## src/rtl/mips_pkg.sv

```systemverilog
// mips_pkg: shared MIPS core definitions.
//   - ALU control codes driven to the ALU
//   - ALUOp encodings produced by the main decoder
//   - opcode / funct constants used by the decoders
//   - ID/EX stage register layout and immediate extension helper
package mips_pkg;

  localparam logic [3:0] ALU_AND = 4'b0000;
  localparam logic [3:0] ALU_OR  = 4'b0001;
  localparam logic [3:0] ALU_ADD = 4'b0010;
  localparam logic [3:0] ALU_SUB = 4'b0110;
  localparam logic [3:0] ALU_SLT = 4'b0111;
  localparam logic [3:0] ALU_NOR = 4'b1100;
  localparam logic [3:0] ALU_NOP = 4'b1111;

  localparam logic [1:0] ALUOP_ADD   = 2'b00;
  localparam logic [1:0] ALUOP_SUB   = 2'b01;
  localparam logic [1:0] ALUOP_FUNCT = 2'b10;
  localparam logic [1:0] ALUOP_IMM   = 2'b11;

  localparam logic [5:0] OP_RTYPE = 6'b000000;
  localparam logic [5:0] OP_ADDI  = 6'b001000;
  localparam logic [5:0] OP_SLTI  = 6'b001010;
  localparam logic [5:0] OP_ANDI  = 6'b001100;
  localparam logic [5:0] OP_ORI   = 6'b001101;
  localparam logic [5:0] OP_LW    = 6'b100011;
  localparam logic [5:0] OP_SW    = 6'b101011;

  localparam logic [5:0] FN_ADD = 6'b100000;
  localparam logic [5:0] FN_SUB = 6'b100010;
  localparam logic [5:0] FN_AND = 6'b100100;
  localparam logic [5:0] FN_OR  = 6'b100101;
  localparam logic [5:0] FN_NOR = 6'b100111;
  localparam logic [5:0] FN_SLT = 6'b101010;

  // ID/EX pipeline register contents
  typedef struct packed {
    logic        valid;
    logic        reg_write;
    logic        mem_read;
    logic        mem_write;
    logic        reg_dst;
    logic        alu_src;
    logic [3:0]  alu_ctrl;
    logic [4:0]  rs;
    logic [4:0]  rt;
    logic [4:0]  rd;
    logic [31:0] rs_data;
    logic [31:0] rt_data;
    logic [31:0] imm;
  } ex_reg_t;

  // Logical immediates (andi/ori) are zero-extended, everything else sign-extended.
  function automatic logic [31:0] imm_extend(input logic [5:0] opcode, input logic [15:0] imm16);
    if (opcode == OP_ANDI || opcode == OP_ORI) return {16'h0000, imm16};
    return {{16{imm16[15]}}, imm16};
  endfunction

endpackage

```

## src/rtl/alu_ctrl_decode.sv

```systemverilog
// alu_ctrl_decode: combinational ALU control decoder.
//   aluOp  in 2 : 00 add, 01 sub, 10 funct-driven, 11 opcode-driven
//   opcode in 6 : instruction [31:26]
//   funct  in 6 : instruction [5:0]
//   aluCtrl out 4 : ALU control code, ALU_NOP for unsupported encodings
module alu_ctrl_decode
  import mips_pkg::*;
(
  input  logic [1:0] aluOp,
  input  logic [5:0] opcode,
  input  logic [5:0] funct,
  output logic [3:0] aluCtrl
);

  always_comb begin
    aluCtrl = ALU_NOP;
    unique case (aluOp)
      ALUOP_ADD: aluCtrl = ALU_ADD;
      ALUOP_SUB: aluCtrl = ALU_SUB;
      ALUOP_FUNCT: begin
        case (funct)
          FN_ADD:  aluCtrl = ALU_ADD;
          FN_SUB:  aluCtrl = ALU_SUB;
          FN_AND:  aluCtrl = ALU_AND;
          FN_OR:   aluCtrl = ALU_OR;
          FN_SLT:  aluCtrl = ALU_SLT;
          FN_NOR:  aluCtrl = ALU_NOR;
          default: aluCtrl = ALU_NOP;
        endcase
      end
      ALUOP_IMM: begin
        case (opcode)
          OP_ADDI: aluCtrl = ALU_ADD;
          OP_ANDI: aluCtrl = ALU_AND;
          OP_ORI:  aluCtrl = ALU_OR;
          OP_SLTI: aluCtrl = ALU_SLT;
          default: aluCtrl = ALU_NOP;
        endcase
      end
      default: aluCtrl = ALU_NOP;
    endcase
  end

endmodule

```

## src/rtl/ex_operand_stage.sv

```systemverilog
// ex_operand_stage: ID/EX pipeline register and ALU operand selection.
//   clk, rstN           : clock, synchronous active-low reset
//   idValid/stall/flush : stage control (reset > flush > stall > load)
//   id*                 : decoded ID fields captured into the stage register
//   mem*/wb*            : EX/MEM and MEM/WB write-back info for forwarding
//   aluCtrl             : registered ALU control code
//   inA/inB/exStoreData : forwarded operands (combinational from stage register)
//   exDestReg, exValid, exRegWrite, exMemRead, exMemWrite : registered controls
//   loadUseStall        : load-use hazard request back to ID/IF
module ex_operand_stage
  import mips_pkg::*;
(
  input  logic        clk,
  input  logic        rstN,
  input  logic        idValid,
  input  logic        stall,
  input  logic        flush,
  input  logic [1:0]  idAluOp,
  input  logic [5:0]  idOpcode,
  input  logic [5:0]  idFunct,
  input  logic [4:0]  idRs,
  input  logic [4:0]  idRt,
  input  logic [4:0]  idRd,
  input  logic        idRegDst,
  input  logic        idAluSrc,
  input  logic        idRegWrite,
  input  logic        idMemRead,
  input  logic        idMemWrite,
  input  logic [31:0] idRsData,
  input  logic [31:0] idRtData,
  input  logic [15:0] idImm16,
  input  logic        memRegWrite,
  input  logic [4:0]  memRd,
  input  logic [31:0] memResult,
  input  logic        wbRegWrite,
  input  logic [4:0]  wbRd,
  input  logic [31:0] wbResult,
  output logic [3:0]  aluCtrl,
  output logic [31:0] inA,
  output logic [31:0] inB,
  output logic [31:0] exStoreData,
  output logic [4:0]  exDestReg,
  output logic        exValid,
  output logic        exRegWrite,
  output logic        exMemRead,
  output logic        exMemWrite,
  output logic        loadUseStall
);

  ex_reg_t     q;
  ex_reg_t     d;
  logic [3:0]  dec_ctrl;
  logic [31:0] fwd_a;
  logic [31:0] fwd_b;

  alu_ctrl_decode u_dec (
    .aluOp  (idAluOp),
    .opcode (idOpcode),
    .funct  (idFunct),
    .aluCtrl(dec_ctrl)
  );

  always_comb begin
    d           = '0;
    d.valid     = idValid;
    d.reg_write = idRegWrite;
    d.mem_read  = idMemRead;
    d.mem_write = idMemWrite;
    d.reg_dst   = idRegDst;
    d.alu_src   = idAluSrc;
    d.alu_ctrl  = dec_ctrl;
    d.rs        = idRs;
    d.rt        = idRt;
    d.rd        = idRd;
    d.rs_data   = idRsData;
    d.rt_data   = idRtData;
    d.imm       = imm_extend(idOpcode, idImm16);
  end

  // Flush clears only valid and control; data fields are don't-care in a bubble.
  always_ff @(posedge clk) begin
    if (!rstN) begin
      q <= '0;
    end else if (flush) begin
      q.valid     <= 1'b0;
      q.reg_write <= 1'b0;
      q.mem_read  <= 1'b0;
      q.mem_write <= 1'b0;
      q.reg_dst   <= 1'b0;
      q.alu_src   <= 1'b0;
      q.alu_ctrl  <= '0;
    end else if (!stall) begin
      q <= d;
    end
  end

  // EX/MEM is the younger result, so it beats MEM/WB; r0 is never forwarded.
  function automatic logic [31:0] forward(
    input logic [4:0]  r,
    input logic [31:0] reg_val,
    input logic        m_we,
    input logic [4:0]  m_rd,
    input logic [31:0] m_res,
    input logic        w_we,
    input logic [4:0]  w_rd,
    input logic [31:0] w_res
  );
    if (m_we && m_rd != 5'd0 && m_rd == r) return m_res;
    if (w_we && w_rd != 5'd0 && w_rd == r) return w_res;
    return reg_val;
  endfunction

  assign fwd_a = forward(q.rs, q.rs_data, memRegWrite, memRd, memResult, wbRegWrite, wbRd, wbResult);
  assign fwd_b = forward(q.rt, q.rt_data, memRegWrite, memRd, memResult, wbRegWrite, wbRd, wbResult);

  assign inA         = fwd_a;
  assign inB         = q.alu_src ? q.imm : fwd_b;
  assign exStoreData = fwd_b;
  assign aluCtrl     = q.alu_ctrl;
  assign exDestReg   = q.reg_dst ? q.rd : q.rt;
  assign exValid     = q.valid;
  assign exRegWrite  = q.valid & q.reg_write;
  assign exMemRead   = q.valid & q.mem_read;
  assign exMemWrite  = q.valid & q.mem_write;

  assign loadUseStall = exMemRead && (exDestReg != 5'd0) &&
                        ((exDestReg == idRs) || (exDestReg == idRt));

endmodule

```

## config.mk

```make
export PLATFORM = ihp-sg13g2
export DESIGN_NAME = ex_operand_stage
export DESIGN_NICKNAME = d
export VERILOG_FILES = /design/src/rtl/mips_pkg.sv /design/src/rtl/alu_ctrl_decode.sv /design/src/rtl/ex_operand_stage.sv
export SDC_FILE = /design/constraint.sdc
export NUM_CORES = 1
export LEC_CHECK = 0
export ABC_AREA = 1
export BUFFER_PORTS_ARGS = -buffer_cell sg13g2_buf_2
export CORE_MARGIN = 24
export CORE_UTILIZATION = 35
export CTS_CLUSTER_SIZE = 4
export DETAILED_ROUTE_END_ITERATION = 10
export PLACE_DENSITY = 0.7
export SKIP_CTS_REPAIR_TIMING = 1
export SLEW_MARGIN = 20
export SYNTH_ARGS = -nofsm -noshare
export SYNTH_HDL_FRONTEND = slang
export SYNTH_HIERARCHICAL = 1
export SYNTH_SLANG_ARGS = --single-unit
```

## constraint.sdc

```tcl
create_clock -name clk -period 1.6 [get_ports clk]
set_input_delay 0.24 -clock clk [delete_from_list [all_inputs] [get_ports clk]]
set_output_delay 0.24 -clock clk [all_outputs]
set_load 0.05 [all_outputs]
```

==> out/results.ini, run 1 <==
[clocking]
clkSlewWorstSetupHoldPaths_ns = 0.03
htreeDepth = 4
insertion_delay_ns = 0.30
cts_made_buffers = 17
tritoncts = done
cts_buffer_depth = 2
cts.sinks = 106
root_buffer = buf_8

[timing]
finalSetupViolCount = 97
fmax_mhz = 535
fin_setup_tns_ns = -17.59
tightest_slew_ns = 0.406
finalHoldViolCount = 0
drv_fanout = 1
timing.hold.ws_ns = 0.100
slew_headroom_pct = 83.8
rsz0062_at_grt = true
clock_skew_ns = 0
maxSlewViolCount = 0
post-route-period-util_pct = 117
setup_slack_ns = -0.268
finalWorstPathRequiredPeriod_ns = 1.87

[worst_setup_path]
setup.worst_path.end_class = output pin
required_ns = 1.36
crit_fanout = 8
cp_num_buf_inv = 3
cp_slowest_stage_delay_ns = 0.21
criticalPathCategory = reg -> out
critPathTopFamily = simple AND/OR/NAND/NOR gates
crit_path_start_kind = register
critPathArrivalTime_ns = 1.63
timing.critical_path.mode_cell = nand3_1
rrSetupSlack_ns = 0.91
cpMaxStageDelayCell = dfrbpq_2
cp_cell_sequence = xnor2_1, nand3_1, nor2b_2, nand2_2, buf_8, buf_2, nand2_2, nand3_1, nand3_1, nand2_1, buf_8

[final_layout]
final_common_cell = buf_2
nNetsFinal = 1768
layout_common_cells = buf_2, inv_1, nand2_1
drive_gt1_share_pct = 33.5
diodes = 0
multi_input_area_um2 = 6550
layout.area.seq_um2 = 5210
n_fill_cell = 2035
syn2layout_area_growth_pct = 57.0

[global_route]
antenna_found_initial = 0
grt_pass1_vias = 8583
grtUsageTotal_pct = 9.55
grt_max_degree = 17
grt-ovfl-total = 0
grt_pass1_wl_mm = 62.2

[route]
postRouteAntennaNets = 0
drc = 0
drt-total-wl_mm = 45.0
drt_iter0_markers = 672
dr.pass1.iters = 5
routed_via_density = 5.49
wl_per_cell_um = 28.6
vias = 8657

[pwr]
p_sw_share_pct = 23.5
pwr-share-comb_pct = 22.3
cellLeakagePower_nw = 1180
peakVddDrop_mv = 6.89
internal-power_mw = 6.07
p_clk_share_pct = 29.1
p_sw_mw = 1.87
power_density_nw_per_um2 = 385
p_seq_share_pct = 48.6

[logic_synthesis]
syn_area_per_cell_um2 = 12.5
synthFlopType = dfrbpq_1
syn_area_um2 = 13100
yosysWarnings = 4
synth-seq-cells = 106
yosysUniqueCellTypes = 28
synthCells = 1047
synth-seq-area-share_pct = 39.6

[run]
drv_cap = 0

[place]
place_congestion = 0.604
hpwl_mm = 37.1
io_buffers = 304

[die]
die-area_um2 = 58400
coreArea_um2 = 36600
dieWidth_um = 242
tapCellCount = 0
ios = 305
initial_utilization_pct = 35.9
core.rowCount = 50
die_h_um = 242

[status]
status = complete, but fails checks
violations = fanout limit, setup timing

[worst_hold_path]
hold_class = in -> reg

registers in the layout, summed over array words and instances (netlist names):
register / flops
q: 101
exValid: 1
aluCtrl: 4
kinds of logic (layout without fill, tap and decap cells):
family / after synthesis / count (layout) / synth area share (%)
simple gates: 420 / 420 / 27.2
buf+inv: 238 / 663 / 12.2
compound gates: 256 / 256 / 18.2
flops: 106 / 106 / 39.6
xor+xnor: 26 / 26 / 2.88
other cells: 1 / 106 / 0.0553
per-layer routing:
| metal | routed length, um | vias up | share of wire [%] | GRT usage [%] |
|---|---|---|---|---|
| Metal3 | 19300 | 284 | 43 | 15.2 |
| Metal2 | 23600 | 3972 | 52 | 23.7 |
| Metal5 | 19 | - | 0.042 | 0 |
| Metal4 | 2100 | 2 | 4.7 | 0.0745 |
| Metal1 | - | 4399 | - | - |
Yosys cell counts, types with 2 or more instances:
library cell    n  share of area, %
inv_1         153               6.3
nand2_1       141               7.8
o21ai_1       113               7.8
a21oi_1       110               7.6
nand3_1       107               7.4
dfrbpq_1      106                40
nor2_1         45               2.5
nor2b_1        41               2.8
buf_1          38               2.1
buf_2          37               2.6
nand2_2        34               2.8
a22oi_1        32               2.6
and2_1         32               2.2
xnor2_1        18               2.0
nor3_1          8              0.55
xor2_1          8              0.88
buf_8           4              0.72
inv_2           4              0.22
nand4_1         3              0.25
nor2_2          3              0.25
buf_4           2              0.22
nor2b_2         2              0.19
cell type report:
type	instances	area share, %
multi-input cells	702	31.8
repair buffers	483	31.2
flip-flops and latches	106	25.3
inverters	157	4.23
tie cells	106	3.73
clock buffers	17	3.64
clock inverters	6	0.158
worst paths after layout:
kind,to,from,cells past startpoint
setup / recovery,inB[30],q[105],11
hold / removal,q[60],idRtData[28],3
hold reg to reg,q[119],q[119],2
setup reg to reg,q[115],q[115],3
power groups by stage:
stage / clock (mW) / combinational (mW) / sequential, mW
2_1_floorplan: 0 / 0.885 / 3.86
3_3_place_gp: 0 / 1.45 / 3.88
3_5_place_dp: 0 / 1.47 / 3.88
4_1_cts: 2.35 / 1.47 / 3.85
5_1_grt: 2.44 / 1.89 / 3.87
6_report: 2.31 / 1.77 / 3.85
worst register-to-register path: cells and delay by family, from the launching register on:
| family | cells | stage delay, ns |
|---|---|---|
| AO/OA/AOI/OAI | 1 | 0.07 |
| buffers and inverters | 2 | 0.27 |
| flip-flops | 1 | 0.23 |
through the flow:
| step | setup WS [ns] | utilization [%] | instances | power, mW | area, um2 |
|---|---|---|---|---|---|
| floorplan | 0.0142 | - | 1152 | 4.74 | 13900 |
| global placement | -0.0479 | 48.6 | 1522 | 5.33 | 17800 |
| detailed placement | -0.0604 | 48.6 | 1524 | 5.35 | 17800 |
| CTS | -0.360 | 50.7 | 1547 | 7.68 | 18500 |
| global route | -0.410 | 56.4 | 1577 | 8.19 | 20600 |
| finish | -0.268 | 56.4 | 1577 | 7.93 | 20600 |
(Power assumes the default switching activity.)
==> run 2: changes to the inputs <==
Settings changed: SETUP_SLACK_MARGIN from default to 0.5.
==> out/results.ini, run 2 (same netlist as run 1, synthesis figures left out) <==
[status]
status = complete, but fails checks
violations = fanout limit, setup timing

[pwr]
p_sw_mw = 1.91
p_sw_share_pct = 23.4
internal-power_mw = 6.23
cellLeakagePower_nw = 1170
peakVddDrop_mv = 13.0
p_seq_share_pct = 47.4
pwr-share-comb_pct = 23.1
power_density_nw_per_um2 = 387
p_clk_share_pct = 29.5

[route]
postRouteAntennaNets = 0
dr.pass1.iters = 5
drc = 0
wl_per_cell_um = 28.5
drt-total-wl_mm = 44.9
vias = 8471
drt_iter0_markers = 658
routed_via_density = 5.38

[clocking]
tritoncts = done
cts_buffer_depth = 2
insertion_delay_ns = 0.30
cts.sinks = 106
clkSlewWorstSetupHoldPaths_ns = 0.03
cts_made_buffers = 17
root_buffer = buf_8
htreeDepth = 4

[global_route]
grt-ovfl-total = 0
grt_pass1_vias = 8486
grt_max_degree = 17
grt_pass1_wl_mm = 62.0
antenna_found_initial = 0
grtUsageTotal_pct = 9.51

[place]
io_buffers = 304
dp_slack_ns = -0.249
dpl.cell_count = 1513
hpwl_mm = 36.6
place_congestion = 0.618

[final_layout]
fin_cells = 1576
diodes = 0
final_common_cell = buf_2
nNetsFinal = 1758
layout_common_cells = buf_2, inv_1, buf_8
multi_input_area_um2 = 6740
n_fill_cell = 2035
layout.area.seq_um2 = 5210
syn2layout_area_growth_pct = 60.3
drive_gt1_share_pct = 37.1
largest_reg_flops = 101
finalCoreUtilization_pct = 57.6
regMostFlops = q

[worst_setup_path]
reg2reg_depth = 3
setup.worst_path.end_class = output pin
critPathArrivalTime_ns = 1.63
crit_fanout = 8
crit_path_start_kind = register
cp_slowest_stage_delay_ns = 0.21
criticalPathCategory = reg -> out
critPathTopFamily = simple AND/OR/NAND/NOR gates
rrSetupSlack_ns = 0.69
cp_cell_sequence = xnor2_1, nand3_1, nor2b_2, buf_1, nand2_2, buf_8, buf_16, nand2_2, nand3_1, nand3_1, nand2_2, buf_4
cpMaxStageDelayCell = dfrbpq_2
cp_num_buf_inv = 4
reg2reg_to = q[115]
required_ns = 1.36
reg2reg_from = q[115]

[die]
core.rowCount = 50
dieWidth_um = 242
ios = 305
die_h_um = 242
die-area_um2 = 58400
tapCellCount = 0
coreArea_um2 = 36600
initial_utilization_pct = 35.9

[timing]
finalWorstPathRequiredPeriod_ns = 1.87
fmax_mhz = 535
clock_skew_ns = 0
maxSlewViolCount = 0
rsz0062_at_grt = true
finalHoldViolCount = 0
setup_slack_ns = -0.268
post-route-period-util_pct = 117
fin_setup_tns_ns = -18.69
finalSetupViolCount = 97
tightest_slew_ns = 0.255
slew_headroom_pct = 89.8
drv_fanout = 1

[worst_hold_path]
hold_end = q[92]
hp-start = idRsData[28]
hold_class = in -> reg
holdPathStages = 3

[run]
drv_cap = 0

==> run 2: worst max path at each step <==
stage | start | to | cells past startpoint
global route | q[102] | inB[23] | 12
finish | q[105] | inB[10] | 12
detailed placement | wbRd[4] | inB[12] | 11
global placement | memRd[0] | inB[12] | 12
floorplan | q[116] | loadUseStall | 5
CTS | q[102] | inB[12] | 10
==> run 2: tightest hold or removal path: cells and delay by family <==
family                 cells  cell delay, ns
buffers and inverters      2            0.09
AOI/OAI and AO/OA          1            0.04
==> run 2: power by group through the flow <==
| stage | clock, mW | sequential [mW] | combinational, mW |
|---|---|---|---|
| after global routing | 2.54 | 3.87 | 2.00 |
| after detailed placement | 0 | 3.88 | 1.47 |
| after CTS | 2.45 | 3.85 | 1.47 |
| final | 2.40 | 3.86 | 1.88 |
| after global placement | 0 | 3.88 | 1.45 |
| after floorplan | 0 | 3.86 | 0.929 |
==> run 2: final cells by class <==
cell class                      count  area share, %
Clock buffer                       26           3.87
Tie cell                          106           3.66
Inverter                          157           4.12
Timing Repair Buffer              473           31.4
Sequential cell                   106           24.8
Clock inverter                      6          0.155
Multi-Input combinational cell    702           32.0
==> run 2: stage by stage <==
stage / power [mW] / instance area (um2) / hold WS (ns)
after global placement: 5.33 / 17700 / 0.290
after global routing: 8.41 / 21000 / 0.0768
after floorplan: 4.79 / 14300 / 0.271
after CTS: 7.77 / 18500 / 0.0796
after detailed placement: 5.35 / 17700 / 0.298
final: 8.14 / 21000 / 0.102
==> run 2: layer usage <==
layer	up-vias	track usage [%]	wire, um
Metal3	228	15.5	19300
Metal2	3853	22.7	23700
Metal1	4390	-	-
Metal4	0	0.603	1850
Metal5	-	0	0
